--- src/rtl/encoder10.sv ---
// -----------------------------------------------------------------------------
// encoder10 -- two-to-one flit merger for the NoC router datapath.
//
// Merges flit streams In0 and In1 into a single Out stream and reports, on a
// separate S channel, which input every merged flit came from (0 = In0,
// 1 = In1). Arbitration locks onto one input from a packet's head flit to its
// tail flit, so packets are never interleaved. Between packets, a round-robin
// pointer decides ties.
//
// The output is a one-flit slot. Its Out half and its S half are consumed
// independently. A new flit can load into the slot only once both halves have
// retired, or are retiring in the same cycle.
//
// Parameters
//   W         flit width, including the tail marker
//   TAIL_BIT  index of the tail marker (1 = last flit of a packet)
//
// Ports
//   CLK                           rising-edge clock
//   RESET                         asynchronous, active-high reset
//   In0_data/In0_valid/In0_ready  flit input 0
//   In1_data/In1_valid/In1_ready  flit input 1
//   Out_data/Out_valid/Out_ready  merged flit output
//   S_data/S_valid/S_ready        source tag output, one per merged flit
// -----------------------------------------------------------------------------
module encoder10 #(
  parameter int W        = 9,
  parameter int TAIL_BIT = W - 1
) (
  input  logic         CLK,
  input  logic         RESET,
  input  logic [W-1:0] In0_data,
  input  logic         In0_valid,
  output logic         In0_ready,
  input  logic [W-1:0] In1_data,
  input  logic         In1_valid,
  output logic         In1_ready,
  output logic [W-1:0] Out_data,
  output logic         Out_valid,
  input  logic         Out_ready,
  output logic         S_data,
  output logic         S_valid,
  input  logic         S_ready
);

  typedef enum logic [1:0] {
    IDLE  = 2'd0,
    LOCK0 = 2'd1,
    LOCK1 = 2'd2
  } state_t;

  state_t       state_reg;
  logic         rr_reg;          // input preferred on the next tie in IDLE
  logic [W-1:0] slot_data_reg;
  logic         slot_src_reg;
  logic         out_pend_reg;
  logic         s_pend_reg;

  logic         can_load;
  logic         grant_any;       // some input holds the grant this cycle
  logic         grant_sel;       // index of the granted input
  logic         grant_valid;
  logic [W-1:0] grant_data;
  logic         load;

  // The slot accepts a flit when each half is empty or retiring now. RESET
  // gates this directly, so the readies fall the moment reset asserts rather
  // than waiting for the pends to clear.
  always_comb begin
    can_load = (!out_pend_reg || Out_ready) && (!s_pend_reg || S_ready) && !RESET;
  end

  // Grant selection. Inside a packet, the locked input keeps the grant even
  // while it has no valid flit. A stalled packet therefore holds the lock.
  always_comb begin
    grant_any = 1'b0;
    grant_sel = 1'b0;
    case (state_reg)
      LOCK0: begin
        grant_any = 1'b1;
        grant_sel = 1'b0;
      end
      LOCK1: begin
        grant_any = 1'b1;
        grant_sel = 1'b1;
      end
      default: begin
        if (In0_valid && In1_valid) begin
          grant_any = 1'b1;
          grant_sel = rr_reg;
        end else if (In0_valid) begin
          grant_any = 1'b1;
          grant_sel = 1'b0;
        end else if (In1_valid) begin
          grant_any = 1'b1;
          grant_sel = 1'b1;
        end
      end
    endcase
  end

  always_comb begin
    grant_valid = grant_sel ? In1_valid : In0_valid;
    grant_data  = grant_sel ? In1_data  : In0_data;
    In0_ready   = can_load && grant_any && !grant_sel;
    In1_ready   = can_load && grant_any &&  grant_sel;
    load        = can_load && grant_any && grant_valid;
  end

  always_ff @(posedge CLK or posedge RESET) begin
    if (RESET) begin
      state_reg     <= IDLE;
      rr_reg        <= 1'b0;
      slot_data_reg <= '0;
      slot_src_reg  <= 1'b0;
      out_pend_reg  <= 1'b0;
      s_pend_reg    <= 1'b0;
    end else begin
      // Each half retires on its own handshake. A load in the same cycle
      // overrides these clears below.
      if (Out_ready) begin
        out_pend_reg <= 1'b0;
      end
      if (S_ready) begin
        s_pend_reg <= 1'b0;
      end
      if (load) begin
        slot_data_reg <= grant_data;
        slot_src_reg  <= grant_sel;
        out_pend_reg  <= 1'b1;
        s_pend_reg    <= 1'b1;
        if (grant_data[TAIL_BIT]) begin
          // Packet done: release the lock and favour the other input next.
          state_reg <= IDLE;
          rr_reg    <= !grant_sel;
        end else begin
          state_reg <= grant_sel ? LOCK1 : LOCK0;
        end
      end
    end
  end

  assign Out_data  = slot_data_reg;
  assign Out_valid = out_pend_reg;
  assign S_data    = slot_src_reg;
  assign S_valid   = s_pend_reg;

endmodule

--- config.mk ---
export PLATFORM = ihp-sg13g2
export DESIGN_NAME = encoder10
export DESIGN_NICKNAME = d
export VERILOG_FILES = /design/src/rtl/encoder10.sv
export SDC_FILE = /design/constraint.sdc
export NUM_CORES = 1
export LEC_CHECK = 0
export BUFFER_PORTS_ARGS = -buffer_cell sg13g2_buf_2
export CAP_MARGIN = 25
export CORE_MARGIN = 24
export CORE_UTILIZATION = 25
export DETAILED_ROUTE_END_ITERATION = 12
export PLACE_DENSITY = 0.5
export SETUP_SLACK_MARGIN = 0.1
export SLEW_MARGIN = 30
export SYNTH_ARGS = -nofsm -noshare
export SYNTH_HDL_FRONTEND = slang
export SYNTH_SLANG_ARGS = --single-unit
--- constraint.sdc ---
create_clock -name CLK -period 1.35 [get_ports CLK]
set_clock_uncertainty 0.2 [all_clocks]
set_input_delay 0.135 -clock CLK [delete_from_list [all_inputs] [get_ports CLK]]
set_output_delay 0.135 -clock CLK [all_outputs]
set_load 0.005 [all_outputs]
## Word level (Yosys, flattened, before mapping)

Cells that the tools add are included.

- Bits in registers: 15
- Output and inout port bits: 14
- Word-level logic and storage cells: 40

- Equal/unequal tests: 2
- Multiplexer cells: 15
- Reduce and logical (&&, ||, !) cells: 17

Operator list:

| kind | number |
|---|---|
| 2-to-1 mux 1 bit | 11 |
| 2-to-1 mux 9 bit | 1 |
| logical AND 1 bit | 7 |
| logical NOT 1 bit | 4 |
| 2-to-1 mux 2 bit | 2 |
| nonzero test 2 bit | 2 |
| equality test 2 x 1 -> 1 bit, second input constant | 1 |
| equality test 2 bit, second input constant | 1 |
| logical OR 1 bit | 2 |
| one-hot mux 1 bit (2 select lines) | 1 |
| AND reduction 2 bit | 1 |
| OR reduction 2 bit | 1 |

## Depth between registers and ports, before layout

Gate-level depths: netlist (run 1).

- Depth in word-level cells: 7
- Mapped depth: 6
- Depth with buffers taken out: 5

## Least setup slack after synthesis (run 1)

Ideal clock, no wire load.

- Path kind: register -> register
- Start point: register s_pend_reg (netlist: S_valid)
- End point: register slot_data_reg[0] (netlist: Out_data[0])
- Arrival: 910 ps
- Required time: 1028 ps
- Setup slack: 118 ps
- Stages on the path, launching flop included: 6
- Path buffers: 1
- Path through: dfrbpq_1 nor2b_1 or3_1 nor3_2 buf_8 mux2_1

- Word-level cells in the longest chain between the ends: 6

RTL lines:

| what | RTL line | RTL |
|---|---|---|
| from (decl) | 57 | `logic s_pend_reg;` |
| from (signal assigned) | 117 | `s_pend_reg <= 1'b0;` |
| from (signal assigned) | 125 | `s_pend_reg <= 1'b0;` |
| from (signal assigned) | 131 | `s_pend_reg <= 1'b1;` |
| logical NOT 1 bit | 70 | `can_load = (!out_pend_reg \|\| Out_ready) && (!s_pend_reg \|\| S_ready) && !RESET;` |
| logical OR 1 bit | 70 |  |
| logical AND 1 bit (2 in a row) | 70 |  |
| logical AND 1 bit (2 in a row) | 107 | `load = can_load && grant_any && grant_valid;` |
| to (signal assigned) | 128 | `slot_data_reg <= grant_data;` |
| to (decl) | 54 | `logic [W-1:0] slot_data_reg;` |

No other way between the ends.
A chain may end at the register's enable or synchronous reset.

## Worst setup path in the final report (run 1)

- Start point: register s_pend_reg (netlist: S_valid)
- End point: register state_reg[1]

- Word-level cells in the longest chain between the ends: 6

RTL lines:

| what | RTL line | RTL |
|---|---|---|
| logical NOT 1 bit | 70 |  |
| logical OR 1 bit | 70 |  |
| logical AND 1 bit (2 in a row) | 70 |  |
| logical AND 1 bit (2 in a row) | 107 |  |
| to (signal assigned) | 137 | `state_reg <= grant_sel ? LOCK1 : LOCK0;` |
| to (decl) | 52 | `state_t state_reg;` |

No other way between the ends.

==> results.yml, run 1 <==
critical_path:
  critPathTopFamily: "simple AND/OR/NAND/NOR gates"
  r2r-start: "S_valid$_DFFE_PP0P_"
  r2r_end: "state_reg[1]$_DFFE_PP0P_"
  crit_path_max_fanout: 7
  crit_path_top_delay_cell: "or3_1"
  endpoint_kind: "flip-flop"
  crit_start: "S_valid$_DFFE_PP0P_"
  worstSetupPathDepth: 6
  reg2reg_depth: 6
  cp-endpoint: "state_reg[1]$_DFFE_PP0P_"
  cp.required_ns: 1.21
  path_class: "reg -> reg"
  slowest_delay_ns: 0.19
  arrival_ns: 1.11
  crit_buf_inv: 2
  critPathLaunchType: "flip-flop"
  r2r_slack_ns: 0.10
  crit_chain: "nor2b_2, or3_1, nor3_2, buf_2, buf_8, mux2_1"
cells_and_area:
  area.growth.synth_to_final_pct: 39.8
  largest_reg_flops: 9
  final_layout_size_suffix_gt1_frac: 0.484
  utilization: 0.366
  antenna_cells: 0
  nNetsFinal: 147
  fillers: 349
logic_synthesis:
  yosysMostFrequentCell: "mux2_1"
  synth.cell_area_sq_um: 1410
  synth.ff_latch_count: 15
  ys.flop_type: "dfrbpq_1"
  yosysTopAreaCell: "dfrbpq_1"
  synth-seq-area-share: 0.522
  synthTopCellsByCount: "mux2_1, dfrbpq_1, inv_1"
  ys_types: 20
  postSynthAreaPerCell_sq_um: 21.3
  yosys_warnings: 1
  syn_inst: 66
  syn_nets: 90
  synth.top_cell.area_share: 0.522
  synth.area.top_cells: "dfrbpq_1, mux2_1, mux2_2"
min_path:
  hp-class: "in -> reg"
floorplanning:
  die_x_microns: 123
  n_tap_cell: 0
  io_pins: 38
  num_rows: 19
  die_area_sq_um: 15100
  start_util: 0.262
  fp.dieH_microns: 123
  core_area_sq_um: 5380
grt:
  grt_pass1_vias: 699
  gr-usage-all-layers: 0.0308
  antenna_found_initial: 0
  grt_remaining_overflow: 0
  grt_pass1_wl_microns: 4870
  grt_max_degree: 9
power_and_ir_drop:
  ir_drop_mv: 8.94
  powerDensity_nw_per_um2: 934
  p_leak_uw: 0.224
route:
  metal2_length_microns: 1800
  drc: 0
  drt_iter0_drc: 33
  dr_total_vias: 619
  drtAntennaViolNets: 0
  wl_metal3_microns: 1430
  avgViaCountPerCell: 5.07
  wl_per_cell_microns: 26.8
  wl_microns: 3270
  top_layer: "Metal4"
  dr.pass1.iters: 4
  wl_metal4_microns: 42
clock_network:
  cts_root_buffer: "buf_4"
  cts_buffers: 5
  cts_tree: "done"
  cts.reportedPaths.clkPinSlew_ns: 0.03
  clock_latency_ns: 0.18
  cts.path.max_buffers: 2
  htreeDepth: 2
  clock-sinks: 15
run:
  drv_cap: 0
timing:
  tightest_slew_ns: 0.176
  setup-violations-final: 0
  final.period_utilization: 0.926
  tns_ns: 0
  relSlewSlack: 0.930
  finalCriticalPeriod_ns: 1.25
  rsz0062_at_grt: "yes"
  drv_fanout: 0
  fmax_mhz: 800
  drv_slew: 0
  hold_viol_final: 0
placement:
  gp_congestion: 0.520
  portBuffers: 37
  dp_hpwl_microns: 2630
outcome:
  outcome: "completed"
report_power, final:
part / switching, uW / internal [uW] / total [uW]
registers: 65.1 / 888 / 953
clock network: 99.0 / 138 / 237
logic: 235 / 414 / 649
layout make-up:
cell class | instances | area (sq um) | area share
Inverter | 5 | 29.0 | 0.0147
Timing Repair Buffer | 52 | 506 | 0.257
Clock inverter | 1 | 5.44 | 0.00276
Clock buffer | 5 | 72.6 | 0.0369
Multi-Input combinational cell | 44 | 617 | 0.313
Sequential cell | 15 | 738 | 0.375
kinds of logic (layout without fill, tap and decap cells):
group                  Yosys count  count (layout)  synth area share
flip-flops                      15              15             0.522
AND/OR/NAND/NOR                 15              15             0.104
AO/OA/AOI/OAI                    9               9            0.0657
multiplexers                    20              20             0.262
buffers and inverters            7              63            0.0464
worst reg2reg max path, delay by kind of cell, from the launching register on:
kind | cells | stage delay (ns)
simple gates | 3 | 0.40
buf+inv | 2 | 0.19
mux | 1 | 0.15
flops | 1 | 0.18
worst min-delay path by stage:
stage,slack [ns],cells after the start,start,to
CTS,0.005,3,S_ready,S_valid$_DFFE_PP0P_
global placement,0.1,2,rr_reg$_DFFE_PP0P_,rr_reg$_DFFE_PP0P_
floorplan,0.04,2,In0_data[8],rr_reg$_DFFE_PP0P_
global route,0.009,3,Out_ready,Out_valid$_DFFE_PP0P_
detailed placement,0.1,2,rr_reg$_DFFE_PP0P_,rr_reg$_DFFE_PP0P_
finish,0.01,3,Out_ready,Out_valid$_DFFE_PP0P_
through the flow:
stage	setup WS (ns)	total power [uW]	hold slack (ns)	cell area [sq um]	instances
global placement	0.120	1560	0.0978	1760	107
CTS	0.0997	1830	0.00512	1910	119
global route	0.0415	1970	0.00936	1970	122
floorplan	0.118	1330	0.0392	1410	66
detailed placement	0.109	1560	0.0978	1760	107
finish	0.100	1840	0.0149	1970	122
what timing repair did:
item                                    CTS  global route
pin swaps                                 0             2
gates resized for setup                   1             8
hold buffers                              3             0
setup buffers                             3             3
endpoints found under the setup margin    2            14
endpoints found under the hold margin     4             0
layout by cell type (no fill, tap or decap), drive strengths merged:
cell	Yosys	final
a21o	1	1
a21oi	3	3
a22oi	1	1
and2	1	1
buf	2	54
dfrbpq	15	15
dlygate4sd3	0	3
inv	5	6
mux2	20	20
nand2	1	1
nand2b	1	1
nand3b	1	1
nor2	3	3
nor2b	4	4
nor3	1	1
o21ai	4	4
or2	2	2
or3	1	1
layer usage:
| metal | up-vias | track usage |
|---|---|---|
| Metal3 | 6 | 0.0514 |
| Metal5 | - | 0 |
| Metal2 | 261 | 0.0743 |
| Metal4 | 0 | 0 |
| Metal1 | 352 | - |
No activity file was read; power rests on OpenSTA's default activity.
==> run 2: changes to the inputs <==
Settings changed: CORE_ASPECT_RATIO set to 1.25, REMOVE_ABC_BUFFERS set to 1.
==> results.yml, run 2 (same netlist as run 1, synthesis figures left out) <==
outcome:
  outcome: "completed"
run:
  drv_cap: 0
floorplanning:
  start_util: 0.266
  n_tap_cell: 0
  io_pins: 38
  core_area_sq_um: 5300
  num_rows: 21
  fp.dieH_microns: 132
  die_area_sq_um: 15200
  die_x_microns: 115
clock_network:
  cts_tree: "done"
  htreeDepth: 2
  cts_buffers: 5
  cts.path.max_buffers: 2
  clock_latency_ns: 0.18
  cts_root_buffer: "buf_4"
  clock-sinks: 15
  cts.reportedPaths.clkPinSlew_ns: 0.03
critical_path:
  cp.required_ns: 1.21
  crit_chain: "nor2b_2, or3_1, buf_4, nor3_2, buf_4, mux2_2"
  crit_path_max_fanout: 7
  arrival_ns: 1.17
  cpMostUsedCell: "buf_4"
  critPathTopFamily: "simple AND/OR/NAND/NOR gates"
  slowest_delay_ns: 0.18
  endpoint_kind: "flip-flop"
  crit_path_top_delay_cell: "mux2_2"
  critPathLaunchType: "flip-flop"
  path_class: "reg -> reg"
  crit_buf_inv: 2
  crit_start: "S_valid$_DFFE_PP0P_"
  r2r-start: "S_valid$_DFFE_PP0P_"
route:
  dr.pass1.iters: 2
  drc: 0
  drt_iter0_drc: 22
  wl_per_cell_microns: 26.7
  drtAntennaViolNets: 0
  dr_total_vias: 623
  wl_microns: 3290
  avgViaCountPerCell: 5.07
grt:
  grt_max_degree: 9
  antenna_found_initial: 0
  grt_remaining_overflow: 0
  gr-usage-all-layers: 0.0318
  grt_pass1_vias: 719
  grt_pass1_wl_microns: 4850
min_path:
  hp-class: "in -> reg"
  hold_start: "Out_ready"
timing:
  rsz0062_at_grt: "yes"
  finalCriticalPeriod_ns: 1.31
  final.period_utilization: 0.968
  tightest_slew_ns: 0.208
  drv_slew: 0
  drv_fanout: 0
  fmax_mhz: 765
  setup-violations-final: 0
  relSlewSlack: 0.917
  hold_viol_final: 0
power_and_ir_drop:
  p_sw_frac: 0.217
  p_seq_frac: 0.517
  comb_power_share: 0.355
  clkPwrFrac: 0.129
  p_int_uw: 1440
  p_leak_uw: 0.217
  powerDensity_nw_per_um2: 931
  finalPower_uw: 1840
  power.switching_uw: 399
  ir_drop_mv: 5.12
placement:
  dpl.cell_count: 108
  portBuffers: 37
  gp_congestion: 0.514
  dpl_cell_area_sq_um: 1780
  dp_hpwl_microns: 2730
cells_and_area:
  mostFrequentLayoutCell: "buf_2"
  layout_common_cells: "buf_2, mux2_1, dfrbpq_1, buf_4, buf_1"
  stdcell_area_sq_um: 1970
  largest_reg_flops: 9
  final_layout_size_suffix_gt1_frac: 0.472
  antenna_cells: 0
  fin_cells: 123
  nNetsFinal: 148
  area.growth.synth_to_final_pct: 40.2
## run 2: cell types whose count changed in the layout (fill, tap and decap cells not counted)
| cell | change |
|---|---|
| dfrbpq_1 | +2 |
| dfrbpq_2 | -2 |
| buf_2 | +1 |
## run 2: final cells by class
type	count	area (sq um)
Sequential cell	15	735
Clock buffer	5	72.6
Fill cell	354	3320
Timing Repair Buffer	53	515
Clock inverter	1	5.44
Inverter	5	29.0
Multi-Input combinational cell	44	617
## run 2: power groups by stage
stage / clock network, uW / logic (uW) / registers [uW]
6_report: 236 / 652 / 950
5_1_grt: 267 / 721 / 970
4_1_cts: 247 / 640 / 953
3_5_place_dp: 0 / 631 / 955
3_3_place_gp: 0 / 618 / 958
2_1_floorplan: 0 / 353 / 949
## run 2: worst paths after layout
check,end,slack (ns),cells after the start
worst max-delay path,Out_data[5]$_DFFE_PP0P_,0.04,6
worst min-delay path,Out_valid$_DFFE_PP0P_,0.009,3
worst max register to register,Out_data[5]$_DFFE_PP0P_,0.04,6
worst min register to register,S_data$_DFFE_PP0P_,0.11,2
max in group asynchronous,Out_data[0]$_DFFE_PP0P_,0.62,3
min in group asynchronous,S_valid$_DFFE_PP0P_,0.14,2
## run 2: timing repair
item                                    CTS  global route
endpoints found under the hold margin     4             0
setup buffers                             2             4
pin swaps                                 0             3
hold buffers                              3             0
endpoints found under the setup margin    9            16
gates resized for setup                   1             3
## run 2: tightest hold or removal path: stages
cell,delay [ns]
buf_2,0.05
nor2b_1,0.04
or2_2,0.13
## run 2: per-layer routing
layer / global-route usage / wire length [microns] / vias up
Metal1: - / - / 354
Metal2: 0.0785 / 1750 / 266
Metal3: 0.0512 / 1520 / 3
Metal4: 0 / 16 / 0
Metal5: 0 / 0 / -
## run 2: through the flow
stage | util | setup slack, ns | hold WS, ns | setup TNS, ns
finish | 0.373 | 0.0436 | 0.00879 | 0
detailed placement | 0.336 | 0.0767 | 0.104 | 0
global placement | 0.336 | 0.0742 | 0.0989 | 0
global route | 0.373 | -0.0213 | 0.00391 | -0.0838
CTS | 0.364 | 0.0857 | 0.000743 | 0
floorplan | - | -0.0274 | 0.0392 | -0.0637
==> run 3: changes to the inputs <==
Settings changed: CORE_AREA set to 24 24 87 90, CORE_ASPECT_RATIO 1.25 to not set, CORE_MARGIN 24 to not set, CORE_UTILIZATION 25 to not set, DIE_AREA set to 0 0 111 114, PLACE_DENSITY 0.5 to 0.68.
Clock period 1.35 ns to 1.2 ns, I/O delays scaled along.
==> results.yml, run 3 (same netlist as run 1, synthesis figures left out) <==
power_and_ir_drop:
  p_seq_frac: 0.527
  comb_power_share: 0.378
  p_sw_frac: 0.230
  ir_drop_mv: 7.02
  p_int_uw: 1580
  p_leak_uw: 0.124
  powerDensity_nw_per_um2: 1020
  power.switching_uw: 469
  clkPwrFrac: 0.096
critical_path:
  r2r_end: "Out_data[5]$_DFFE_PP0P_"
  crit_path_max_fanout: 8
  endpoint_kind: "flip-flop"
  r2r-start: "S_valid$_DFFE_PP0P_"
  cp.required_ns: 1.06
  critPathLaunchType: "flip-flop"
  crit_chain: "nor2b_2, or3_1, buf_1, nor3_2, buf_8, mux2_2"
  path_class: "reg -> reg"
  reg2reg_depth: 6
  slowest_delay_ns: 0.19
  r2r_slack_ns: -0.11
  arrival_ns: 1.17
  crit_path_top_delay_cell: "dfrbpq_1"
route:
  wl_per_cell_microns: 25.9
  avgViaCountPerCell: 5.15
  dr_total_vias: 659
  wl_microns: 3310
  drc: 0
  drt_iter0_drc: 16
  dr.pass1.iters: 3
  drtAntennaViolNets: 0
placement:
  dpl_cell_area_sq_um: 1780
  dp_hpwl_microns: 2730
  portBuffers: 37
  gp_congestion: 0.550
  dpl.cell_count: 108
min_path:
  hp-class: "in -> reg"
  hold-path-endpoint: "Out_data[4]$_DFFE_PP0P_"
  hold_start: "In1_data[4]"
  holdPathStages: 3
timing:
  setup-violations-final: 14
  drv_slew: 0
  final.period_utilization: 1.09
  relSlewSlack: 0.914
  finalCriticalPeriod_ns: 1.31
  tns_ns: -1.16
  rsz0062_at_grt: "yes"
  drv_fanout: 0
  setup_ws_ns: -0.110
  fmax_mhz: 763
  tightest_slew_ns: 0.216
  hold_viol_final: 0
run:
  drv_cap: 0
clock_network:
  cts.path.max_buffers: 2
  cts_tree: "done"
  htreeDepth: 2
  cts.reportedPaths.clkPinSlew_ns: 0.05
  clock-sinks: 15
  cts_buffers: 5
  clock_latency_ns: 0.18
  cts_root_buffer: "buf_2"
cells_and_area:
  fin_cells: 128
  antenna_cells: 0
  fillers: 228
  ff_latch_area_sq_um: 737
  stdcell_area_sq_um: 2010
  multi_input_area_sq_um: 617
  layout_common_cells: "buf_2, mux2_1, dfrbpq_1, buf_1, inv_1"
  nNetsFinal: 153
  mostFrequentLayoutCell: "buf_2"
  largest_reg_flops: 9
  final_layout_size_suffix_gt1_frac: 0.469
  area.growth.synth_to_final_pct: 43.0
floorplanning:
  start_util: 0.370
  die_area_sq_um: 12700
  num_rows: 16
  fp.dieH_microns: 114
  n_tap_cell: 0
  io_pins: 38
  die_x_microns: 111
  core_area_sq_um: 3800
grt:
  grt_max_degree: 9
  grt_remaining_overflow: 0
  grt_pass1_wl_microns: 4850
  gr-usage-all-layers: 0.0376
  antenna_found_initial: 0
  grt_pass1_vias: 732
outcome:
  violations: "negative setup slack"
  outcome: "finished, violations left"
==> run 3: cell count changes in the layout (fill, tap and decap cells not counted), sizes merged <==
cell	previous run	this run
buf	55	59
dlygate4sd3	3	4
==> run 3: power by group through the flow <==
stage	Sequential [uW]	Clock [uW]	Combinational (uW)
after floorplan	1070	0	398
after global placement	1080	0	693
after detailed placement	1090	0	704
after CTS	1080	199	770
after global routing	1100	226	843
final	1080	196	772
==> run 3: layout make-up <==
type | instances | share of cell area
flip-flops and latches | 15 | 0.366
multi-input cells | 44 | 0.306
clock inverters | 1 | 0.00270
inverters | 5 | 0.0144
repair buffers | 58 | 0.288
clock buffers | 5 | 0.0225
==> run 3: worst max-delay path, delay by kind of cell, from the launching register on <==
family	cells	cell delay [ns]
multiplexers	1	0.18
flip-flops	1	0.19
AND/OR/NAND/NOR	3	0.41
buffers and inverters	2	0.22
==> run 3: repair_timing <==
item / in CTS / in global routing
setup buffers: 6 / 4
resized for setup: 7 / 2
setup endpoints to repair: 15 / 17
pin swaps: 7 / 6
endpoints found under the hold margin: 5 / 0
hold buffers: 4 / 0
==> run 3: metal layers <==
layer / GRT usage / routed length, microns / part of all wire
Metal2: 0.0972 / 1930 / 0.58
Metal3: 0.0583 / 1380 / 0.42
Metal4: 0 / 0 / 0
Metal5: 0 / 0 / 0
==> run 3: how the worst max path moves through the flow <==
| stage | start | end |
|---|---|---|
| final | S_valid$_DFFE_PP0P_ | Out_data[5]$_DFFE_PP0P_ |
| after global routing | S_valid$_DFFE_PP0P_ | In0_ready |
| after CTS | S_valid$_DFFE_PP0P_ | In1_ready |
| after detailed placement | S_valid$_DFFE_PP0P_ | Out_data[5]$_DFFE_PP0P_ |
| after global placement | S_valid$_DFFE_PP0P_ | Out_data[5]$_DFFE_PP0P_ |
| after floorplan | S_valid$_DFFE_PP0P_ | rr_reg$_DFFE_PP0P_ |
==> run 3: metrics by stage <==
step,util,power [uW],setup WS (ns),hold WS [ns]
6_report,0.530,2050,-0.110,0.0162
5_1_grt,0.530,2160,-0.170,0.0103
4_1_cts,0.520,2050,-0.103,0.0125
3_5_place_dp,0.468,1790,-0.0470,0.0974
3_3_place_gp,0.468,1770,0.00926,0.0955
2_1_floorplan,-,1460,-0.177,0.0242
